==> config.mk <==
export PLATFORM = asap7
export DESIGN_NAME = call_stack
export DESIGN_NICKNAME = d
export VERILOG_FILES = /design/src/rtl/call_stack.sv
export SDC_FILE = /design/constraint.sdc
export NUM_CORES = 1
export LEC_CHECK = 0
export CAP_MARGIN = 20
export CORE_MARGIN = 1.5
export CORE_UTILIZATION = 50
export CORNER = WC
export CTS_BUF_LIST = BUFx8_ASAP7_75t_R BUFx16f_ASAP7_75t_R
export CTS_CLUSTER_SIZE = 28
export DETAILED_ROUTE_END_ITERATION = 10
export DONT_BUFFER_PORTS = 1
export GPL_ROUTABILITY_DRIVEN = 0
export PLACE_DENSITY = 0.76
export SETUP_SLACK_MARGIN = 10.0
export SLEW_MARGIN = 0
export SYNTH_ARGS = -nofsm -noshare
export SYNTH_HDL_FRONTEND = slang
export SYNTH_SLANG_ARGS = --single-unit
==> constraint.sdc <==
# times in ps, capacitances in fF
create_clock -name clk -period 410 [get_ports clk]
set_input_delay 0 -clock clk [delete_from_list [all_inputs] [get_ports clk]]
set_output_delay 0 -clock clk [all_outputs]
set_load 1 [all_outputs]
==> src/rtl/call_stack.sv <==
// Return-address LIFO feeding the PC load path: registered top-of-stack,
// full/empty decode and sticky overflow/underflow error flags.
module call_stack #(
    parameter int WIDTH = 16,
    parameter int DEPTH = 8
) (
    input  logic                       clk,
    input  logic                       rst,
    input  logic                       push,
    input  logic                       pop,
    input  logic                       clr_err,
    input  logic [WIDTH-1:0]           din,
    output logic [WIDTH-1:0]           dout,
    output logic [$clog2(DEPTH+1)-1:0] count,
    output logic                       empty,
    output logic                       full,
    output logic                       overflow,
    output logic                       underflow
);
    localparam int CW = $clog2(DEPTH+1);
    localparam int AW = $clog2(DEPTH);

    logic [WIDTH-1:0] r_mem [DEPTH];
    logic [CW-1:0]    r_count;
    logic [WIDTH-1:0] r_dout;
    logic             r_overflow;
    logic             r_underflow;

    logic             w_empty;
    logic             w_full;
    logic             w_replace;
    logic             w_append;
    logic             w_remove;
    logic             w_wr_en;
    logic [CW-1:0]    w_top;
    logic [CW-1:0]    w_below;
    logic [AW-1:0]    w_wr_idx;
    logic [WIDTH-1:0] w_below_val;

    assign w_empty = (r_count == '0);
    assign w_full  = (r_count == CW'(DEPTH));
    assign w_top   = r_count - CW'(1);
    assign w_below = r_count - CW'(2);

    // push+pop on a non-empty stack overwrites the top in place
    assign w_replace = push && pop && !w_empty;
    // push+pop on an empty stack still performs the push
    assign w_append  = push && !w_full && !w_replace;
    assign w_remove  = pop && !push && !w_empty;
    assign w_wr_en   = w_replace || w_append;
    assign w_wr_idx  = w_replace ? w_top[AW-1:0] : r_count[AW-1:0];

    // The entry exposed once the current top is removed; 0 when nothing remains.
    assign w_below_val = (r_count >= CW'(2)) ? r_mem[w_below[AW-1:0]] : '0;

    always_ff @(posedge clk) begin
        if (w_wr_en) begin
            r_mem[w_wr_idx] <= din;
        end
    end

    always_ff @(posedge clk or negedge rst) begin
        if (!rst) begin
            r_count     <= '0;
            r_dout      <= '0;
            r_overflow  <= 1'b0;
            r_underflow <= 1'b0;
        end else begin
            if (w_append) begin
                r_count <= r_count + CW'(1);
                r_dout  <= din;
            end else if (w_replace) begin
                r_dout  <= din;
            end else if (w_remove) begin
                r_count <= w_top;
                r_dout  <= w_below_val;
            end

            if (push && !pop && w_full) begin
                r_overflow <= 1'b1;
            end else if (clr_err) begin
                r_overflow <= 1'b0;
            end

            if (pop && w_empty) begin
                r_underflow <= 1'b1;
            end else if (clr_err) begin
                r_underflow <= 1'b0;
            end
        end
    end

    assign dout      = r_dout;
    assign count     = r_count;
    assign empty     = w_empty;
    assign full      = w_full;
    assign overflow  = r_overflow;
    assign underflow = r_underflow;

endmodule

==> qor.yml, run 1 <==
post-route-util: 0.621
min_to: "overflow$_DFFE_PN0P_"
dp.cells: 897
die_w_um: 17.4
nets: 951
route.m3.wl_mm: 1.22
r2r_slack_ps: -0.2
timing_hold_violations_final: 72
grt_pass1_wl_mm: 3.57
cts_sinks: 150
required_ps: 499
globalRouteOverflowTotal: 0
synthAdderAreaFrac: 0
nFillCells: 907
wl_m4_um: 308
whs_ps: -97.5
critPathTopFamily: "buffers and inverters"
cpMaxStageDelayCell: "DFFASRHQNx1"
synth_seq_cells: 150
drc: 0
yosysWarningCount: 1
synth_comb_area_leader: "compound AO/OA/AOI/OAI gates"
yosysUniqueCellTypes: 37
drt_pass1_iterations: 6
synth.area.top_cells: "DFFHQNx1 36%, NAND2x1 14%, OA21x2 9.0%, DFFASRHQNx1 8.0%, AO21x1 5.5%"
seqCellArea_um2: 45.7
numCtsBuffers: 17
cts-root-buf: "BUFx8"
finalCritPeriodShare: 1.00
path_buf_inv: 3
numPortBuffers: 0
crit_type: "flop to flop"
grt_max_degree: 34
core.rowCount: 53
drtIter0Drc: 229
synth_top_area_share: 0.358
startpoint_type: "flop"
cp.arrival_ps: 499
seq_area_frac_synth: 0.438
synth_xor_area_frac: 0.00461
vias_per_cell: 7.46
avgSynthCellArea_um2: 0.132
die_area_um2: 304
final_cell_mix: "148 x NAND2x1, 128 x DFFHQNx1, 116 x BUFx2, 92 x OA21x2, 66 x AO21x1"
cp_cell_sequence: "BUFx6f -> INVx6 -> OR3x1 -> AO211x2 -> BUFx6f -> NAND2x1 -> OA21x2"
cp_slowest_stage_delay_ps: 99
setup_viol: 2
initial_utilization: 0.506
hold_start: "push"
ios: 45
r2r_cells: 7
skew_ps: 9.45
yosys.area_share.simple: 0.225
rsz0062_at_grt: "true"
antennaDiodeCount: 0
rr_endpoint: "r_mem[1][6]$_DFFE_PP_"
die_height_um: 17.4
clk_pin_slew_ps: 18
tightest_slew_ps: 173
highest_layer: "M5"
path_common_cell: "BUFx6f"
route.layer.m2.wl_um: 848
syn_area_um2: 104
end_kind: "flop"
wl_per_cell_um: 2.32
period_needed_ps: 410
yosys.area.top_type: "DFFHQNx1"
slew_violations: 0
p_leak_nw: 1520
routed-via-count: 7823
cap_violations: 0
cts_tree: "built"
stdcell_count: 1049
r2r_start: "count[0]$_DFFE_PN0P_"
hold_path_class: "input port to flop"
hold_depth: 1
final_common_cell: "NAND2x1"
max_freq_ghz: 2.44
relSlewSlack: 0.460
cts_max_level: 4
ant_nets: 0
clk_latency_ps: 114
drive_gt1_frac: 0.429
violations: "negative hold slack, negative setup slack"
peakVddDrop_mv: 5.73
hpwl_mm: 1.43
multi_input_area_um2: 51.7
critPathMaxFanout: 8
clock_path_buffers: 2
synth_cells: 788
grt_usage: 0.0918
syn2layout_area_growth_pct: 22.8
core-area_um2: 206
status: "finished with violations"
synth_compound_area_frac: 0.245
p_per_area_mw_per_mm2: 16700
drt_wl_total_mm: 2.44
setup_slack_ps: -0.235
path_depth: 7
grt_pass1_vias: 6907
layer usage:
metal,vias to the layer above,GRT usage
M5,0,0.0231
M2,4318,0.210
M6,0,0
M4,58,0.0245
M1,2897,-
M7,-,0
M3,550,0.188
timing repair:
action,CTS,global route
setup buffers,6,12
resized for setup,33,61
pin swaps,4,11
cloned,4,8
endpoints found under the hold margin,172,105
endpoints found under the setup margin,47,126
hold buffers,86,4
cell usage after synthesis, drive strengths merged:
cell,number
OR2,1
OR4,10
OA21,92
AO221,10
AND3,16
OAI21,1
TIEHI,1
DFFASRHQN,22
AOI21,3
INV,62
AO211,2
AO32,2
NAND3,1
NAND2,167
OR3,2
OAI22,1
OA22,8
OA211,36
XOR2,1
AO33,14
AND4,4
XNOR2,2
NOR2,53
AOI211,1
DFFHQN,128
AO21,66
AND2,8
BUF,74
area by class of cell:
cell class                 instances  share of cell area
timing repair inverter             1            0.000910
inverter                          62              0.0225
clock buffer                      21              0.0480
timing repair buffer             174               0.131
tap                              106              0.0241
sequential                       150               0.356
multi-input combinational        502               0.404
clock inverter                    11             0.00535
tie                               22             0.00751
sequential cells by signal (all words and copies together) (netlist names):
signal,count
dout,16
underflow,1
count,4
overflow,1
r_mem,128
worst max-delay path by stage:
| stage | start | to | slack [ps] |
|---|---|---|---|
| floorplan | count[0]$_DFFE_PN0P_ | dout[6]$_DFFE_PN0P_ | 5 |
| global placement | count[0]$_DFFE_PN0P_ | dout[15]$_DFFE_PN0P_ | 4 |
| detailed placement | count[0]$_DFFE_PN0P_ | dout[6]$_DFFE_PN0P_ | -1 |
| CTS | count[0]$_DFFE_PN0P_ | r_mem[1][6]$_DFFE_PP_ | 8 |
| global route | count[0]$_DFFE_PN0P_ | r_mem[3][9]$_DFFE_PP_ | -6 |
| finish | count[0]$_DFFE_PN0P_ | r_mem[1][6]$_DFFE_PP_ | -0.2 |
power breakdown:
part	switching [W]	total, W	internal [W]
sequential	0.000129	0.000781	0.000652
clock	0.000144	0.000401	0.000256
combinational	0.000418	0.000953	0.000534
per-stage QoR:
| stage | TNS, ps | total power [W] | instance area (um^2) | worst slack, ps |
|---|---|---|---|---|
| 6_report | -0.424 | 0.00213 | 128 | -0.235 |
| 3_3_place_gp | 0 | 0.00157 | 108 | 3.71 |
| 2_1_floorplan | 0 | 0.00149 | 106 | 4.60 |
| 4_1_cts | 0 | 0.00205 | 123 | 7.98 |
| 3_5_place_dp | -1.95 | 0.00159 | 108 | -1.26 |
| 5_1_grt | -103 | 0.00219 | 128 | -6.11 |
cell families (layout without fill, tap and decap cells):
| logic type | after synthesis | after routing |
|---|---|---|
| AO/OA/AOI/OAI | 236 | 236 |
| flip-flops | 150 | 150 |
| AND/OR/NAND/NOR | 262 | 263 |
| other | 1 | 22 |
| XOR/XNOR | 3 | 3 |
| buffers and inverters | 136 | 269 |
Power figures use the tool's default switching activity.
==> run 2: changes to the inputs <==
- PLACE_DENSITY: 0.76 -> 0.74
- clock period: 410 -> 460 ps (I/O delays scaled with it)
==> qor.yml, run 2 (synthesis gave the netlist of run 1 again) <==
route.m3.wl_mm: 1.06
p_leak_nw: 1310
final_cell_mix: "167 x NAND2x1, 128 x DFFHQNx1, 110 x BUFx2, 92 x OA21x2, 66 x AO21x1"
min_to: "count[3]$_DFFE_PN0P_"
drc: 0
drt_pass1_iterations: 4
skew_ps: 9.13
die_w_um: 17.4
timing_hold_violations_final: 0
clk_pin_slew_ps: 18
drt_wl_total_mm: 2.22
m2_usage: 0.205
numPortBuffers: 0
vias_per_cell: 7.39
period_needed_ps: 435
nets: 908
cp.arrival_ps: 535
status: "complete, no violations"
grt-busiest-layer: "M2"
hold_depth: 4
initial_utilization: 0.506
use_m4: 0.0289
ios: 45
nFillCells: 997
startpoint_type: "flop"
cts_sinks: 150
max_freq_ghz: 2.30
die_height_um: 17.4
globalRouteOverflowTotal: 0
crit_type: "flop to flop"
cts_max_level: 4
fin_setup_tns_ps: 0
finalCritPeriodShare: 0.946
die_area_um2: 304
cts-root-buf: "BUFx8"
grt_usage: 0.0884
core-area_um2: 206
top_register: "r_mem"
grt_max_degree: 34
wl_per_cell_um: 2.20
ant_nets: 0
required_ps: 560
cts_tree: "built"
rr_endpoint: "r_mem[7][13]$_DFFE_PP_"
largest_reg_flops: 128
relSlewSlack: 0.312
syn2layout_area_growth_pct: 14.7
r2r_start: "count[0]$_DFFE_PN0P_"
m3_usage: 0.173
wl_m4_um: 256
antennaDiodeCount: 0
p_per_area_mw_per_mm2: 14900
slew_violations: 0
drive_gt1_frac: 0.367
numCtsBuffers: 17
final_common_cell: "NAND2x1"
route.layer.m2.wl_um: 827
tightest_slew_ps: 220
hold_start: "pop"
critPathMaxFanout: 29
hpwl_mm: 1.36
setup_viol: 0
core.rowCount: 53
clk_latency_ps: 113
r2r_cells: 7
rsz0062_at_grt: "false"
cap_violations: 0
peakVddDrop_mv: 5.31
grt_pass1_vias: 6774
r2r_slack_ps: 25
clock_path_buffers: 2
hold_path_class: "input port to flop"
dp_slack_ps: 16.0
routed-via-count: 7437
grt_pass1_wl_mm: 3.44
setup_slack_ps: 25.0
end_kind: "flop"
drtIter0Drc: 154
## run 2: cell count changes in the layout (fill, tap and decap cells not counted), sizes merged
cell / delta
AND2: -1
INV: -2
BUF: -40
## run 2: layer usage
metal	vias up	part of all wire
M7	-	0.0018
M6	2	0
M5	2	0.029
M4	73	0.12
M3	484	0.48
M2	4065	0.37
M1	2811	-
## run 2: final cells by class
type / count / area (um^2) / share of cell area
multi-input combinational: 501 / 49.5 / 0.413
tie: 22 / 0.962 / 0.00804
sequential: 150 / 45.7 / 0.382
inverter: 62 / 2.83 / 0.0236
clock buffer: 22 / 6.33 / 0.0529
clock inverter: 10 / 0.627 / 0.00524
tap: 106 / 3.09 / 0.0258
timing repair buffer: 133 / 10.7 / 0.0894
## run 2: worst max-delay path, stage by stage, from the launching register on
cell,delay (ps)
DFFASRHQNx1,85
BUFx6f,41
BUFx4f,74
AND4x1,64
OA21x2,37
BUFx6f,49
NOR2x1,25
AO21x1,36
## run 2: through the flow
step	total power, W	std cells	cell area, um^2	utilization	hold WS, ps
global placement	0.00138	879	106	0.512	-27.3
finish	0.00179	1006	120	0.580	5.60
floorplan	0.00132	809	105	-	-28.2
global route	0.00184	1006	120	0.580	4.50
detailed placement	0.00139	879	106	0.512	-27.2
CTS	0.00178	1006	120	0.580	4.25
## run 2: repair_timing
action / 4_1_cts / 5_1_grt
gates resized for setup: 1 / 3
endpoints found under the hold margin: 172 / 0
hold buffers: 95 / 0
endpoints found under the setup margin: 1 / 20
setup buffers: 0 / 0
## run 2: power by group
group          leakage [nW]  switching (W)  internal, W  total [W]
Clock                   145       0.000128     0.000233   0.000361
Combinational           709       0.000339     0.000401   0.000741
Sequential              461       0.000106     0.000581   0.000687
Total                  1310       0.000572      0.00122    0.00179
## run 2: how the worst max path moves through the flow
stage                                    start                endpoint  slack [ps]  depth (start not counted)
final                     count[0]$_DFFE_PN0P_  r_mem[7][13]$_DFFE_PP_          25                          7
after global routing      count[0]$_DFFE_PN0P_  r_mem[7][14]$_DFFE_PP_          12                          7
after CTS                 count[0]$_DFFE_PN0P_   r_mem[7][6]$_DFFE_PP_          18                          7
after detailed placement  count[0]$_DFFE_PN0P_  r_mem[7][11]$_DFFE_PP_          16                          7
after global placement    count[0]$_DFFE_PN0P_  r_mem[7][10]$_DFFE_PP_          19                          7
after floorplan           count[2]$_DFFE_PN0P_     dout[0]$_DFFE_PN0P_          39                          7
==> run 3: changes to the inputs <==
- clock period: 460 -> 521 ps (I/O delays scaled with it)
==> qor.yml, run 3 (synthesis gave the netlist of run 1 again) <==
status: "complete, no violations"
period_needed_ps: 499
vias_per_cell: 7.27
path_common_cell: "BUFx3"
cp.arrival_ps: 602
cp_slowest_stage_delay_ps: 80
largest_reg_flops: 128
routed-via-count: 7274
grt_max_degree: 37
hold_path_class: "input port to flop"
tightest_slew_ps: 234
grt_usage: 0.0875
cts_max_level: 4
route.m3.wl_mm: 1.06
end_kind: "flop"
route.layer.m2.wl_um: 799
wl_m4_um: 244
drtIter0Drc: 123
grt_pass1_wl_mm: 3.41
timing_hold_violations_final: 0
antennaDiodeCount: 0
hpwl_mm: 1.31
final_common_cell: "NAND2x1"
core.rowCount: 53
r2r_start: "count[2]$_DFFE_PN0P_"
cpMaxStageDelayCell: "DFFASRHQNx1"
p_leak_nw: 1290
crit_type: "flop to flop"
cap_violations: 0
top_register: "r_mem"
nets: 903
cts_sinks: 150
drc: 0
drive_gt1_frac: 0.363
peakVddDrop_mv: 3.87
place_area_um2: 105
core-area_um2: 206
drt_pass1_iterations: 4
max_freq_ghz: 2.00
design_area_um2: 119
cts-root-buf: "BUFx8"
grt_pass1_vias: 6709
setup_viol: 0
initial_utilization: 0.506
die_area_um2: 304
globalRouteOverflowTotal: 0
rr_endpoint: "r_mem[0][6]$_DFFE_PP_"
whs_ps: 6.98
final_cell_mix: "167 x NAND2x1, 128 x DFFHQNx1, 108 x BUFx2, 92 x OA21x2, 66 x AO21x1"
relSlewSlack: 0.270
syn2layout_area_growth_pct: 13.8
ios: 45
hold_start: "din[5]"
slew_violations: 0
p_per_area_mw_per_mm2: 13100
wl_per_cell_um: 2.15
rsz0062_at_grt: "true"
die_w_um: 17.4
ant_nets: 0
die_height_um: 17.4
numCtsBuffers: 17
clk_pin_slew_ps: 19
r2r_cells: 8
numPortBuffers: 0
clk_latency_ps: 117
required_ps: 624
cp_cell_sequence: "BUFx3 -> AND2x2 -> BUFx3 -> AND3x1 -> BUFx5 -> NOR2x1 -> AO21x1 -> BUFx2"
critPathTopFamily: "buffers and inverters"
drt_wl_total_mm: 2.16
startpoint_type: "flop"
r2r_slack_ps: 22
path_depth: 8
clock_path_buffers: 2
path_buf_inv: 4
worstSetupEndpoint: "r_mem[0][6]$_DFFE_PP_"
skew_ps: 14.0
finalCritPeriodShare: 0.958
fin_setup_tns_ps: 0
critPathMaxFanout: 32
critPathLaunch: "count[2]$_DFFE_PN0P_"
cts_tree: "built"
run 3: per-layer routing:
layer	share of wire	up-vias	GRT usage
M2	0.37	3991	0.201
M4	0.11	54	0.0274
M1	-	2801	-
M7	0	-	0
M5	0.021	0	0.0231
M6	0	0	0
M3	0.49	428	0.175
run 3: worst min path at each step:
| stage | endpoint | slack [ps] | cells after the start |
|---|---|---|---|
| after floorplan | count[0]$_DFFE_PN0P_ | -28 | 0 |
| after global placement | dout[3]$_DFFE_PN0P_ | -27 | 0 |
| after detailed placement | dout[3]$_DFFE_PN0P_ | -27 | 0 |
| after CTS | r_mem[2][14]$_DFFE_PP_ | 7 | 4 |
| after global routing | dout[5]$_DFFE_PN0P_ | 4 | 5 |
| final | dout[5]$_DFFE_PN0P_ | 7 | 5 |
run 3: report_power, final:
group	internal, W	switching [W]	total (W)
clock	0.000192	0.000113	0.000306
combinational	0.000351	0.000294	0.000645
sequential	0.000513	0.0000942	0.000608
total	0.00106	0.000501	0.00156
run 3: through the flow:
stage | worst slack [ps] | power, W | utilization | cells
after CTS | 14.7 | 0.00155 | 0.574 | 999
after global placement | 52.6 | 0.00120 | 0.507 | 868
after detailed placement | 51.1 | 0.00121 | 0.507 | 868
after global routing | 7.22 | 0.00161 | 0.575 | 1001
final | 21.8 | 0.00156 | 0.575 | 1001
after floorplan | 99.9 | 0.00117 | - | 809
run 3: repair_timing:
action / in CTS / in global routing
setup buffers: 0 / 2
gates resized for setup: 0 / 2
hold endpoints to repair: 172 / 0
hold buffers: 99 / 0
setup endpoints to repair: 0 / 1
run 3: tightest hold or removal path: cells and delay by family:
kind            cells  cell delay, ps
buf+inv             3              80
compound gates      2              66
run 3: cell type report:
class,count,area [um^2]
clock inverter,13,0.787
timing repair buffer,128,10.1
sequential,150,45.7
multi-input combinational,501,49.4
tie,22,0.962
fill,1036,87.6
clock buffer,19,5.80
tap,106,3.09
inverter,62,2.83
